**config.mk**
```make
export PLATFORM = asap7
export DESIGN_NAME = wb_pipe_stage
export DESIGN_NICKNAME = d
export VERILOG_FILES = /design/src/rtl/wb_pipe_stage.sv
export SDC_FILE = /design/constraint.sdc
export NUM_CORES = 1
export LEC_CHECK = 0
export ABC_CLOCK_PERIOD_IN_PS = 1520
export BUFFER_PORTS_ARGS = -buffer_cell BUFx4_ASAP7_75t_R
export CORE_UTILIZATION = 35
export CORNER = TC
export CTS_CLUSTER_SIZE = 25
export DETAILED_ROUTE_END_ITERATION = 10
export PLACE_DENSITY_LB_ADDON = 0.08
export SLEW_MARGIN = 0
export SYNTH_ARGS = -nofsm -noshare
export SYNTH_HDL_FRONTEND = slang
export SYNTH_SLANG_ARGS = --single-unit
```
**constraint.sdc**
```tcl
# times in ps, capacitances in fF
create_clock -name clk -period 1520 [get_ports clk]
set_input_delay 304 -clock clk [delete_from_list [all_inputs] [get_ports clk]]
set_output_delay 304 -clock clk [all_outputs]
set_load 2 [all_outputs]
```
**src/rtl/wb_pipe_stage.sv**
```systemverilog
// MEM->WB pipeline stage with valid/ready flow control and a two-entry skid buffer.
// Suppresses rd==x0 writes, selects the writeback data and counts output stall cycles.
module wb_pipe_stage #(
  parameter int XLEN  = 32,
  parameter int RD_W  = 5,
  parameter int CNT_W = 16
) (
  input  logic             clk,
  input  logic             rst,
  input  logic             flush,
  input  logic             in_valid,
  output logic             in_ready,
  input  logic             in_reg_write,
  input  logic             in_mem_to_reg,
  input  logic [RD_W-1:0]  in_rd,
  input  logic [XLEN-1:0]  in_result,
  input  logic [XLEN-1:0]  in_rdata,
  output logic             out_valid,
  input  logic             out_ready,
  output logic             out_reg_write,
  output logic             out_mem_to_reg,
  output logic [RD_W-1:0]  out_rd,
  output logic [XLEN-1:0]  out_wb_data,
  output logic [1:0]       occupancy,
  output logic [CNT_W-1:0] stall_cnt
);

  // The state encoding doubles as the occupancy count; main is valid in ONE/TWO, skid only in TWO.
  typedef enum logic [1:0] {
    EMPTY = 2'd0,
    ONE   = 2'd1,
    TWO   = 2'd2
  } state_t;

  typedef struct packed {
    logic            reg_write;
    logic            mem_to_reg;
    logic [RD_W-1:0] rd;
    logic [XLEN-1:0] result;
    logic [XLEN-1:0] rdata;
  } entry_t;

  state_t           state_q, state_d;
  entry_t           main_q, main_d;
  entry_t           skid_q, skid_d;
  entry_t           in_entry;
  logic [CNT_W-1:0] stall_q, stall_d;
  logic             accept;
  logic             pop;

  assign in_ready  = (state_q != TWO);
  assign out_valid = (state_q != EMPTY);
  assign accept    = in_valid && in_ready;
  assign pop       = out_valid && out_ready;

  always_comb begin
    in_entry.reg_write  = in_reg_write && (in_rd != '0);
    in_entry.mem_to_reg = in_mem_to_reg;
    in_entry.rd         = in_rd;
    in_entry.result     = in_result;
    in_entry.rdata      = in_rdata;
  end

  always_comb begin
    state_d = state_q;
    main_d  = main_q;
    skid_d  = skid_q;
    case (state_q)
      EMPTY: begin
        if (accept) begin
          main_d  = in_entry;
          state_d = ONE;
        end
      end
      ONE: begin
        if (accept && pop) begin
          main_d = in_entry;
        end else if (accept) begin
          skid_d  = in_entry;
          state_d = TWO;
        end else if (pop) begin
          state_d = EMPTY;
        end
      end
      TWO: begin
        if (pop) begin
          main_d  = skid_q;
          state_d = ONE;
        end
      end
      default: state_d = EMPTY;
    endcase
    // Flush wins over any simultaneous accept or pop; payload left behind is don't-care.
    if (flush) begin
      state_d = EMPTY;
    end
  end

  always_comb begin
    stall_d = stall_q;
    if (out_valid && !out_ready && (stall_q != '1)) begin
      stall_d = stall_q + CNT_W'(1);
    end
  end

  always_ff @(posedge clk or posedge rst) begin
    if (rst) begin
      state_q <= EMPTY;
      main_q  <= '0;
      skid_q  <= '0;
      stall_q <= '0;
    end else begin
      state_q <= state_d;
      main_q  <= main_d;
      skid_q  <= skid_d;
      stall_q <= stall_d;
    end
  end

  assign out_reg_write  = out_valid && main_q.reg_write;
  assign out_mem_to_reg = main_q.mem_to_reg;
  assign out_rd         = main_q.rd;
  assign out_wb_data    = main_q.mem_to_reg ? main_q.rdata : main_q.result;
  assign occupancy      = state_q;
  assign stall_cnt      = stall_q;

endmodule
```
**asap7_excerpts/config.mk**
```make
# From asap7/config.mk (excerpt)
# A value set with ?= is a default, which the design's own settings replace.
export DONT_USE_CELLS          = *x1p*_ASAP7* *xp*_ASAP7*
export DONT_USE_CELLS          += SDF* ICG*
export IO_PLACER_H             ?= M4
export IO_PLACER_V             ?= M5
export PLACE_DENSITY ?= 0.60
export MIN_ROUTING_LAYER       ?= M2
export MIN_CLK_ROUTING_LAYER   ?= M4
export MAX_ROUTING_LAYER       ?= M7
```
**asap7_excerpts/tech.lef**
```lef
# From asap7/lef/asap7_tech_1x_201209.lef (excerpt)
LAYER M2
  TYPE ROUTING ;
  DIRECTION HORIZONTAL ;
  WIDTH 0.018 ;
  PITCH 0.045 0.036 ;
END M2
LAYER M3
  TYPE ROUTING ;
  DIRECTION VERTICAL ;
  PITCH 0.036 ;
  WIDTH 0.018 ;
END M3
LAYER M4
  TYPE ROUTING ;
  DIRECTION HORIZONTAL ;
  PITCH 0.048 ;
  WIDTH 0.024 ;
END M4
LAYER M5
  TYPE ROUTING ;
  DIRECTION VERTICAL ;
  PITCH 0.048 ;
  WIDTH 0.024 ;
END M5
LAYER M6
  TYPE ROUTING ;
  DIRECTION HORIZONTAL ;
  PITCH 0.064 ;
  WIDTH 0.032 ;
END M6
LAYER M7
  TYPE ROUTING ;
  DIRECTION VERTICAL ;
  PITCH 0.064 ;
  WIDTH 0.032 ;
  TYPE ROUTING ;
  DIRECTION VERTICAL ;
END M7
# From asap7/lef/asap7sc7p5t_28_R_1x_220121a.lef (excerpt)
SITE asap7sc7p5t
  CLASS CORE ;
  SIZE 0.054 BY 0.270 ;
END asap7sc7p5t
```
**asap7_excerpts/setRC.tcl**
```tcl
# From asap7/setRC.tcl (excerpt)
# Resistance in kohm and capacitance in fF, per um of wire. Final timing uses extracted values instead.
set_layer_rc -layer M2 -resistance 4.62311E-02 -capacitance 1.84542E-01
set_layer_rc -layer M3 -resistance 3.63251E-02 -capacitance 1.53955E-01
set_layer_rc -layer M4 -resistance 2.03083E-02 -capacitance 1.89434E-01
set_layer_rc -layer M5 -resistance 1.93005E-02 -capacitance 1.71593E-01
set_layer_rc -layer M6 -resistance 1.18619E-02 -capacitance 1.76146E-01
set_layer_rc -layer M7 -resistance 1.25311E-02 -capacitance 1.47030E-01
set_wire_rc -signal -resistance 3.23151E-02 -capacitance 1.73323E-01
set_wire_rc -clock -resistance 5.13971E-02 -capacitance 1.44549E-01
```
**asap7_excerpts/cells.lib**
```liberty
/* Excerpt of the cell library that the flow read, with its values unchanged. Cells: for some kinds
   of gate, the type with the most instances after synthesis of the first run. It also covers part
   of the worst setup path after layout of the first run. Delay tables are given for some arcs of
   that path. Where several tables fit an arc's edges, the slowest sets its delay; tables that set
   no delay on this path are left out. All files have the units and conditions of the first. Other
   cells, attributes and tables are omitted. */
/* asap7/lib/NLDM/asap7sc7p5t_AO_RVT_TT_nldm_211120.lib.gz */
library (asap7sc7p5t_AO_RVT_TT_nldm_211120) {
  delay_model : table_lookup;
  capacitive_load_unit (1,ff);
  leakage_power_unit : "1pW";
  time_unit : "1ps";
  voltage_unit : "1V";
  nom_temperature : 25;
  nom_voltage : 0.7;
  operating_conditions (PVT_0P7V_25C) {
    process : 1;
    temperature : 25;
    voltage : 0.7;
  }
  cell (AO21x1_ASAP7_75t_R) {
    area : 0.08748;
    leakage_power () {
      value : 121.333;
    }
    pin (Y) {
      direction : output;
      function : "(A1 * A2) + (B)";
    }
    pin (A1) {
      direction : input;
      capacitance : 0.556025;
      rise_capacitance : 0.556025;
      fall_capacitance : 0.547479;
    }
    pin (A2) {
      direction : input;
      capacitance : 0.57002;
      rise_capacitance : 0.57002;
      fall_capacitance : 0.56961;
    }
    pin (B) {
      direction : input;
      capacitance : 0.570737;
      rise_capacitance : 0.56451;
      fall_capacitance : 0.570737;
    }
  }
}
/* asap7/lib/NLDM/asap7sc7p5t_INVBUF_RVT_TT_nldm_220122.lib.gz */
library (asap7sc7p5t_INVBUF_RVT_TT_nldm_211120) {
  lu_table_template (delay_template_7x7_x1) {
    variable_1 : input_net_transition;
    variable_2 : total_output_net_capacitance;
  }
  cell (BUFx4_ASAP7_75t_R) {
    area : 0.10206;
    pin (Y) {
      direction : output;
      function : "A";
      timing () {
        related_pin : "A";
        timing_sense : positive_unate;
        timing_type : combinational;
        cell_rise (delay_template_7x7_x1) {
          index_1 ("5, 10, 20, 40, 80, 160, 320");
          index_2 ("2.88, 5.76, 11.52, 23.04, 46.08, 92.16, 184.32");
          values ( \
            "23.7587, 27.5835, 34.109, 46.0553, 69.2477, 115.287, 207.132", \
            "25.4088, 29.4016, 35.8348, 47.7925, 71.0026, 117.017, 208.998", \
            "28.9771, 32.7854, 39.2986, 51.2578, 74.4463, 120.468, 212.361", \
            "35.6106, 39.4194, 45.9622, 57.8366, 80.9503, 126.823, 218.753", \
            "45.6689, 49.6695, 56.3117, 68.2579, 91.2404, 137.248, 229.125", \
            "59.2667, 63.6185, 70.3686, 82.6114, 105.562, 151.419, 242.973", \
            "76.7032, 81.6944, 89.2514, 101.57, 124.54, 170.265, 262.29" \
          );
        }
      }
    }
    pin (A) {
      direction : input;
      capacitance : 0.538751;
      rise_capacitance : 0.538751;
      fall_capacitance : 0.538594;
    }
  }
  cell (INVx1_ASAP7_75t_R) {
    area : 0.04374;
    leakage_power () {
      value : 51.1588;
    }
    pin (Y) {
      direction : output;
      function : "!A";
    }
    pin (A) {
      direction : input;
      capacitance : 0.619928;
      rise_capacitance : 0.619928;
      fall_capacitance : 0.619647;
    }
  }
}
/* asap7/lib/NLDM/asap7sc7p5t_OA_RVT_TT_nldm_211120.lib.gz */
library (asap7sc7p5t_OA_RVT_TT_nldm_211120) {
  lu_table_template (delay_template_7x7_x1) {
    variable_1 : input_net_transition;
    variable_2 : total_output_net_capacitance;
  }
  cell (OA21x2_ASAP7_75t_R) {
    area : 0.10206;
    leakage_power () {
      value : 177.822;
    }
    pin (Y) {
      direction : output;
      function : "(A1 * B) + (A2 * B)";
      timing () {
        related_pin : "B";
        timing_sense : positive_unate;
        timing_type : combinational;
        when : "(A1 * !A2)";
        cell_rise (delay_template_7x7_x1) {
          index_1 ("5, 10, 20, 40, 80, 160, 320");
          index_2 ("1.44, 2.88, 5.76, 11.52, 23.04, 46.08, 92.16");
          values ( \
            "21.7928, 25.4705, 31.8497, 43.6419, 66.6094, 112.272, 203.448", \
            "22.9436, 26.6196, 33.0126, 44.8115, 67.7867, 113.45, 204.626", \
            "25.2324, 28.9025, 35.2839, 47.0827, 70.0692, 115.737, 206.917", \
            "29.2952, 33.0099, 39.4472, 51.2875, 74.2873, 119.955, 211.137", \
            "35.3927, 39.2085, 45.718, 57.6294, 80.7269, 126.425, 217.599", \
            "43.9124, 47.909, 54.5765, 66.5786, 89.7647, 135.739, 226.766", \
            "55.1543, 59.5648, 66.5564, 78.8002, 101.9, 147.681, 239.123" \
          );
        }
      }
    }
    pin (A1) {
      direction : input;
      capacitance : 0.554684;
      rise_capacitance : 0.547145;
      fall_capacitance : 0.554684;
    }
    pin (A2) {
      direction : input;
      capacitance : 0.584891;
      rise_capacitance : 0.583924;
      fall_capacitance : 0.584891;
    }
    pin (B) {
      direction : input;
      capacitance : 0.572654;
      rise_capacitance : 0.572654;
      fall_capacitance : 0.565111;
    }
  }
}
/* asap7/lib/NLDM/asap7sc7p5t_SEQ_RVT_TT_nldm_220123.lib */
library (asap7sc7p5t_SEQ_RVT_TT_nldm_220123) {
  lu_table_template (delay_template_7x7) {
    variable_1 : input_net_transition;
    variable_2 : total_output_net_capacitance;
  }
  cell (DFFASRHQNx1_ASAP7_75t_R) {
    area : 0.37908;
    leakage_power () {
      value : 288.555;
    }
    pin (QN) {
      direction : output;
      function : "IQN";
      timing () {
        related_pin : "CLK";
        timing_sense : non_unate;
        timing_type : rising_edge;
        cell_fall (delay_template_7x7) {
          index_1 ("5, 10, 20, 40, 80, 160, 320");
          index_2 ("0.72, 1.44, 2.88, 5.76, 11.52, 23.04, 46.08");
          values ( \
            "52.3163, 58.133, 67.2161, 80.6453, 102.26, 141.037, 216.121", \
            "54.0278, 59.8579, 68.9454, 82.3745, 103.994, 142.767, 217.848", \
            "57.3852, 63.2169, 72.3062, 85.7377, 107.359, 146.133, 221.215", \
            "63.0432, 68.8819, 77.9739, 91.4094, 113.046, 151.79, 226.828", \
            "71.2421, 77.1001, 86.1947, 99.6339, 121.274, 160.028, 235.072", \
            "82.509, 88.3227, 97.4044, 110.844, 132.466, 171.227, 246.26", \
            "97.6352, 103.419, 112.47, 125.896, 147.549, 186.348, 261.403" \
          );
        }
      }
    }
    pin (CLK) {
      direction : input;
      capacitance : 0.462899;
      rise_capacitance : 0.462899;
      fall_capacitance : 0.461096;
    }
    pin (D) {
      direction : input;
      capacitance : 0.561679;
      rise_capacitance : 0.561679;
      fall_capacitance : 0.558755;
    }
    pin (RESETN) {
      direction : input;
      capacitance : 0.73979;
      rise_capacitance : 0.73979;
      fall_capacitance : 0.737324;
    }
    pin (SETN) {
      direction : input;
      capacitance : 1.07945;
      rise_capacitance : 1.07724;
      fall_capacitance : 1.07945;
    }
    ff (IQN,IQNN) {
      clear : "!SETN";
      clocked_on : "CLK";
      next_state : "!D";
      preset : "!RESETN";
    }
  }
}
/* asap7/lib/NLDM/asap7sc7p5t_SIMPLE_RVT_TT_nldm_211120.lib.gz */
library (asap7sc7p5t_SIMPLE_RVT_TT_nldm_211120) {
  cell (NAND2x1_ASAP7_75t_R) {
    area : 0.08748;
    leakage_power () {
      value : 91.2355;
    }
    pin (Y) {
      direction : output;
      function : "(!A) + (!B)";
    }
    pin (A) {
      direction : input;
      capacitance : 0.990183;
      rise_capacitance : 0.990183;
      fall_capacitance : 0.953971;
    }
    pin (B) {
      direction : input;
      capacitance : 0.990331;
      rise_capacitance : 0.988843;
      fall_capacitance : 0.990331;
    }
  }
}
```
== Use of the excerpt's cells after synthesis of the first run ==
Instances and area
  DFFASRHQNx1: number 160, area of all instances 60.653 sq um
  INVx1: number 160, area of all instances 6.998 sq um
  AO21x1: number 142, area of all instances 12.422 sq um
  NAND2x1: number 110, area of all instances 9.623 sq um
  OA21x2: number 107, area of all instances 10.920 sq um
  types not in the excerpt (25): number 198, area of all instances 20.441 sq um
  all cells: number 877, area of all instances 121.058 sq um

== Worst setup path after layout of the first run, arc by arc ==
With extracted wires. A load is pins plus wire; the timer also models wire resistance, so a delay can differ from the table's value at that load.
Launch
  kind: flip-flop to output port
  launch clock arrival: 85.5 ps
Arcs
  DFFASRHQNx1: arc CLK to QN, transitions rise to fall, input wire delay 0.0 ps, input transition 17.4 ps, fanout 2, output load 1.47 fF, arc delay 62.5 ps
  BUFx3: arc A to Y, transitions fall to fall, input wire delay 0.1 ps, input transition 27.8 ps, fanout 36, output load 34.63 fF, arc delay 50.6 ps
  NAND2x1: arc B to Y, transitions fall to rise, input wire delay 17.4 ps, input transition 107.7 ps, fanout 1, output load 1.40 fF, arc delay 34.3 ps
  OA21x2: arc B to Y, transitions rise to rise, input wire delay 0.3 ps, input transition 37.4 ps, fanout 1, output load 0.66 fF, arc delay 26.7 ps
  BUFx4: arc A to Y, transitions rise to rise, input wire delay 0.0 ps, input transition 12.3 ps, fanout 1, output load 2.14 fF, arc delay 25.2 ps
At the end point
  arrival time: 302.8 ps
  required time: 1216.0 ps
  setup slack: 913.2 ps

==> results of run 1 <==
-- synth_stat cells --
| library cell | n | area, um2 |
|---|---|---|
| OR3x1 | 6 | 0.525 |
| OR4x1 | 5 | 0.510 |
| NOR2x1 | 5 | 0.437 |
| AOI22x1 | 2 | 0.292 |
| BUFx3 | 10 | 0.875 |
| BUFx2 | 57 | 4.16 |
| OR2x4 | 1 | 0.117 |
| INVx1 | 160 | 7.00 |
| OA21x2 | 107 | 10.9 |
| OR5x1 | 4 | 0.467 |
| OAI22x1 | 1 | 0.146 |
| NAND2x1 | 110 | 9.62 |
| AO21x1 | 142 | 12.4 |
| BUFx6f | 4 | 0.583 |
| AOI21x1 | 4 | 0.467 |
| AO21x2 | 1 | 0.102 |
| TIEHIx1 | 1 | 0.0437 |
| AOI211x1 | 1 | 0.175 |
| AND4x1 | 1 | 0.102 |
| OA22x2 | 1 | 0.146 |
| AND5x1 | 1 | 0.117 |
| OR4x2 | 3 | 0.350 |
| OA211x2 | 70 | 8.16 |
| AND2x2 | 3 | 0.262 |
| DFFASRHQNx1 | 160 | 60.7 |
| XNOR2x1 | 4 | 0.700 |
| OR2x2 | 2 | 0.175 |
| AND3x1 | 2 | 0.175 |
| XNOR2x2 | 7 | 1.12 |
| OAI21x1 | 2 | 0.233 |
-- logic make-up after synthesis --
group,after synthesis,synth area share
simple gates,143,0.106
compound gates,331,0.273
other cells,1,0.000361
buf+inv,231,0.104
xor+xnor,11,0.0151
flops,160,0.501
-- where the power goes --
group / internal [uW] / leakage [uW] / switching, uW
clock: 68.6 / 0.00764 / 46.4
combinational: 71.7 / 0.0613 / 57.1
sequential: 148 / 0.0292 / 22.5
-- stage by stage --
| stage | instances | utilization | hold slack [ps] | total power (uW) |
|---|---|---|---|---|
| after global placement | 1245 | 0.415 | 59.8 | 303 |
| after floorplan | 1036 | - | 56.8 | 268 |
| after CTS | 1276 | 0.430 | 60.5 | 418 |
| after global routing | 1276 | 0.430 | 61.5 | 430 |
| final | 1276 | 0.430 | 59.4 | 415 |
| after detailed placement | 1245 | 0.415 | 60.9 | 303 |
-- area by class of cell --
class | instances | area (um2) | share of cell area
Sequential cell | 160 | 60.7 | 0.414
Multi-Input combinational cell | 485 | 47.7 | 0.326
Timing Repair Buffer | 144 | 14.6 | 0.0998
Inverter | 160 | 7.06 | 0.0482
Tie cell | 160 | 7.00 | 0.0478
Clock buffer | 29 | 5.18 | 0.0354
Tap cell | 136 | 3.97 | 0.0271
Clock inverter | 2 | 0.146 | 0.000996
-- layout by cell type (no fill, tap or decap), drive strengths merged, types with 4 or more instances in the layout --
cell type  instances
NAND2            110
OR4                8
OR5                4
INV              162
BUF              173
TIEHI            160
AO21             143
OR3                6
NOR2               5
OA21             107
AOI21              4
DFFASRHQN        160
OA211             70
XNOR2             11
-- how the worst max path moves through the flow --
stage                     cells after the start                     end
after detailed placement                      6  main_q[10]$_DFFE_PP0P_
after global routing                          4          out_wb_data[7]
after global placement                        6  main_q[43]$_DFFE_PP0P_
after CTS                                     4          out_wb_data[1]
after floorplan                               1   main_q[0]$_DFFE_PP0P_
final                                         4          out_wb_data[7]
-- routing by layer --
| metal | vias up | wire (um) |
|---|---|---|
| M7 | - | 0 |
| M6 | 0 | 0 |
| M5 | 0 | 104 |
| M4 | 97 | 186 |
| M3 | 378 | 1290 |
| M2 | 4904 | 1210 |
| M1 | 3192 | - |
==> impl_metrics.ini, run 1 <==
[status]
status = finished clean

[min_path]
hold_depth = 1
hold_path_end = stall_cnt[15]$_DFFE_PP0P_
hp-start = stall_cnt[15]$_DFFE_PP0P_
worstHoldPathType = flop to flop

[global_route]
grt_pass1_wl_mm = 4.34
grt_max_degree = 93
grt.overflow.total = 0
grt_pass1_vias = 8105
grtUsageTotal = 0.0804
grt-busiest-layer = M2
grtUsagem3 = 0.151
gr-usage-m2 = 0.194
m4_usage = 0.0242

[clock_network]
clk_pin_slew_ps = 17
hold_buffers = 0
ctsLongestPathBuffers = 2
clkSinkCount = 160
clock_latency_ps = 86
htree_levels = 4
ctsResizeCount = 0
postCtsSetupRepairBufs = 0
cts_buffers = 17
root_buffer = BUFx4
cts_tree = built

[timing]
hold_viol = 0
slew_violations = 0
grt_setup_unrepaired = no
setup_ws_ps = 913
period_minus_slack_ps = 607
fin_worst_skew_ps = 5.24
slew_headroom = 0.215
fin_tns_setup_ps = 0
max_freq_mhz = 1650
timing.final.crit_share = 0.399
finalSetupViolCount = 0
tightest_slew_ps = 251

[detailed_routing]
wirelength_mm = 2.79
drtIter0Drc = 163
drc = 0
routedWlPerCell_um = 2.18
final_antenna_net_count = 0
vias = 8571
first_pass_iters = 4
drt-vias-per-instance = 6.72

[layout]
diodes = 0
largest_reg_flops = 71
final_area_um2 = 146
fillCellCount = 1816
syn2layout_area_growth_pct = 20.9
drive_above_1_share = 0.326
fin_nets = 1204
regMostFlops = skid_q

[setup_path]
critPathTopFamily = buffers and inverters
rr_endpoint = main_q[11]$_DFFE_PP0P_
rrSetupSlack_ps = 977
crit_buf_inv = 2
crit_arrival_ps = 303
cp-end-kind = primary output
path_class = flop to primary output
crit_chain = BUFx3 > NAND2x1 > OA21x2 > BUFx4
startpoint_type = flop
r2r-start = occupancy[0]$_DFFE_PP0P_
crit_start = out_mem_to_reg$_DFFE_PP0P_
r2r_cells = 6
cp.required_ps = 1216
slowest_delay_ps = 62
cpMaxStageDelayCell = DFFASRHQNx1
crit_fanout = 36

[place]
place.port_buffers = 134
place.gp.congestion = 0.542
place_area_um2 = 141
dp_slack_ps = 887
hpwl_mm = 1.70

[logic_synthesis]
ys_warn_count = 1
ys_ff_latch = 160
ys_types = 30
synth.avg_cell_area_um2 = 0.138
synthCells = 877
syn-cell-area_um2 = 121
ys_seq_area_frac = 0.501

[floorplanning]
start_util = 0.356
rows = 68
die_w_um = 20.6
num_io_pins = 135
core_um2 = 340
die_area_um2 = 424
die_h_um = 20.6

[power]
power.leakage_uw = 0.0981
irDropWorstVdd_v = 0.000739
power.density_mw_per_mm2 = 2830

[flow_run]
max_cap_viol_count = 0
No activity file was read; power rests on OpenSTA's default activity.
==> run 2, diff against run 1 <==
Settings changed: ABC_AREA set to 1, ABC_CLOCK_PERIOD_IN_PS 1520 to 596.
Clock period 1520 ps to 596 ps, I/O delays scaled along.
==> impl_metrics.ini, run 2 <==
[global_route]
grt_pass1_wl_mm = 3.92
grt.overflow.total = 0
grtUsageTotal = 0.0706
grt_pass1_vias = 7708
grt_max_degree = 143

[clock_network]
postCtsSetupRepairBufs = 0
hold_buffers = 0
ctsResizeCount = 0
ctsLongestPathBuffers = 2
htree_levels = 4
cts_buffers = 17
clkSinkCount = 160
clk_pin_slew_ps = 16
root_buffer = BUFx4
clock_latency_ps = 87
cts_tree = built

[floorplanning]
die_w_um = 20.9
die_h_um = 20.9
core_um2 = 350
num_io_pins = 135
rows = 69
start_util = 0.356
die_area_um2 = 435

[logic_synthesis]
yosys.area.top_type = DFFASRHQNx1
ys_warn_count = 1
ys_ff_latch = 160
ys_top_cells_by_count = 165 x AO21x1, 160 x DFFASRHQNx1, 150 x NOR2x1
synth.avg_cell_area_um2 = 0.142
ys_async_sr_fraction = 1.00
synthCells = 879
yosysMostFrequentCell = AO21x1
synth_top_area_share = 0.487
ys_types = 25
synth_flop_cell = DFFASRHQNx1
synth_area_leaders = DFFASRHQNx1 49%, AO21x1 12%, NOR2x1 11%
syn-cell-area_um2 = 124
ys_seq_area_frac = 0.487

[detailed_routing]
wirelength_mm = 2.48
first_pass_iters = 4
routedWlPerCell_um = 1.92
final_antenna_net_count = 0
vias = 8174
drtIter0Drc = 153
drt-vias-per-instance = 6.34
drc = 0

[timing]
hold_viol = 0
tightest_slew_ps = 198
holdWs_ps = 56.5
setup_ws_ps = 127
max_freq_mhz = 2130
fin_tns_setup_ps = 0
slew_violations = 0
fin_worst_skew_ps = 5.79
grt_setup_unrepaired = no
timing.final.crit_share = 0.787
finalSetupViolCount = 0
period_minus_slack_ps = 469
slew_headroom = 0.380

[layout]
final_common_cell = AO21x1
layout_common_cells = 165 x AO21x1, 160 x DFFASRHQNx1, 160 x TIEHIx1
regMostFlops = skid_q
largest_reg_flops = 71
syn2layout_area_growth_pct = 20.9
fin_nets = 1215
drive_above_1_share = 0.280
diodes = 0

[status]
status = finished clean

[place]
hpwl_mm = 1.61
place.port_buffers = 134
place.gp.congestion = 0.514
dp_slack_ps = 193

[power]
power.leakage_uw = 0.104
power.density_mw_per_mm2 = 9540
irDropWorstVdd_v = 0.00208

[setup_path]
crit_arrival_ps = 350
cp.required_ps = 477
r2r_cells = 7
crit_fanout = 142
startpoint_type = flop
rrSetupSlack_ps = 238
path_class = flop to primary output
r2r-start = occupancy[0]$_DFFE_PP0P_
cp-end-kind = primary output
rr_endpoint = main_q[1]$_DFFE_PP0P_

[min_path]
worstHoldPathType = primary input to asynchronous set/reset pin

[flow_run]
max_cap_viol_count = 0
==> run 2: critical path, cell delays in order, from the launching register on <==
cell,delay [ps]
DFFASRHQNx1,79
INVx2,23
NAND2x2,16
BUFx10,63
BUFx4,58
==> run 2: layout make-up <==
| class | count | area [um2] |
|---|---|---|
| multi-input combinational | 589 | 55.6 |
| timing repair buffer | 145 | 15.0 |
| fill | 1833 | 200 |
| inverter | 66 | 2.99 |
| sequential | 160 | 60.7 |
| tap | 138 | 4.02 |
| tie | 160 | 7.00 |
| clock buffer | 22 | 4.26 |
| clock inverter | 10 | 0.889 |
==> run 2: cells by family (layout without fill, tap and decap cells) <==
kind of cell	after synthesis	in the layout	share of synthesized area
and+or+nand+nor	303	303	0.222
xor gates and xnor gates	14	14	0.0180
other	1	160	0.000351
buffers and inverters	129	243	0.0655
DFF	160	160	0.487
AOI/OAI and AO/OA	272	272	0.207
==> run 2: per-layer routing <==
layer | share of wire | vias up | global-route usage | routed length, um
M6 | 0 | 0 | 0 | 0
M7 | 0 | - | 0 | 0
M4 | 0.057 | 88 | 0.0203 | 142
M5 | 0.045 | 0 | 0.0271 | 111
M2 | 0.44 | 4631 | 0.168 | 1090
M1 | - | 3169 | - | -
M3 | 0.46 | 286 | 0.133 | 1130
==> run 2: stage by stage <==
step	std cells	instance area, um2	total power [uW]	utilization
6_report	1290	150	1430	0.430
4_1_cts	1289	150	1450	0.429
3_3_place_gp	1257	145	1160	0.415
3_5_place_dp	1257	145	1160	0.415
5_1_grt	1290	150	1490	0.430
2_1_floorplan	1038	131	1040	-
==> run 2: power by group <==
| part | internal (uW) | switching, uW | total (uW) |
|---|---|---|---|
| clock | 155 | 128 | 283 |
| sequential | 494 | 106 | 600 |
| combinational | 307 | 245 | 551 |
==> run 2: worst max-delay path by stage <==
stage	startpoint	end	depth (start not counted)
after floorplan	rst	main_q[0]$_DFFE_PP0P_	1
after global placement	out_ready	main_q[1]$_DFFE_PP0P_	8
after detailed placement	out_ready	main_q[2]$_DFFE_PP0P_	8
after CTS	occupancy[1]$_DFFE_PP0P_	in_ready	4
after global routing	occupancy[1]$_DFFE_PP0P_	in_ready	4
final	occupancy[1]$_DFFE_PP0P_	in_ready	4
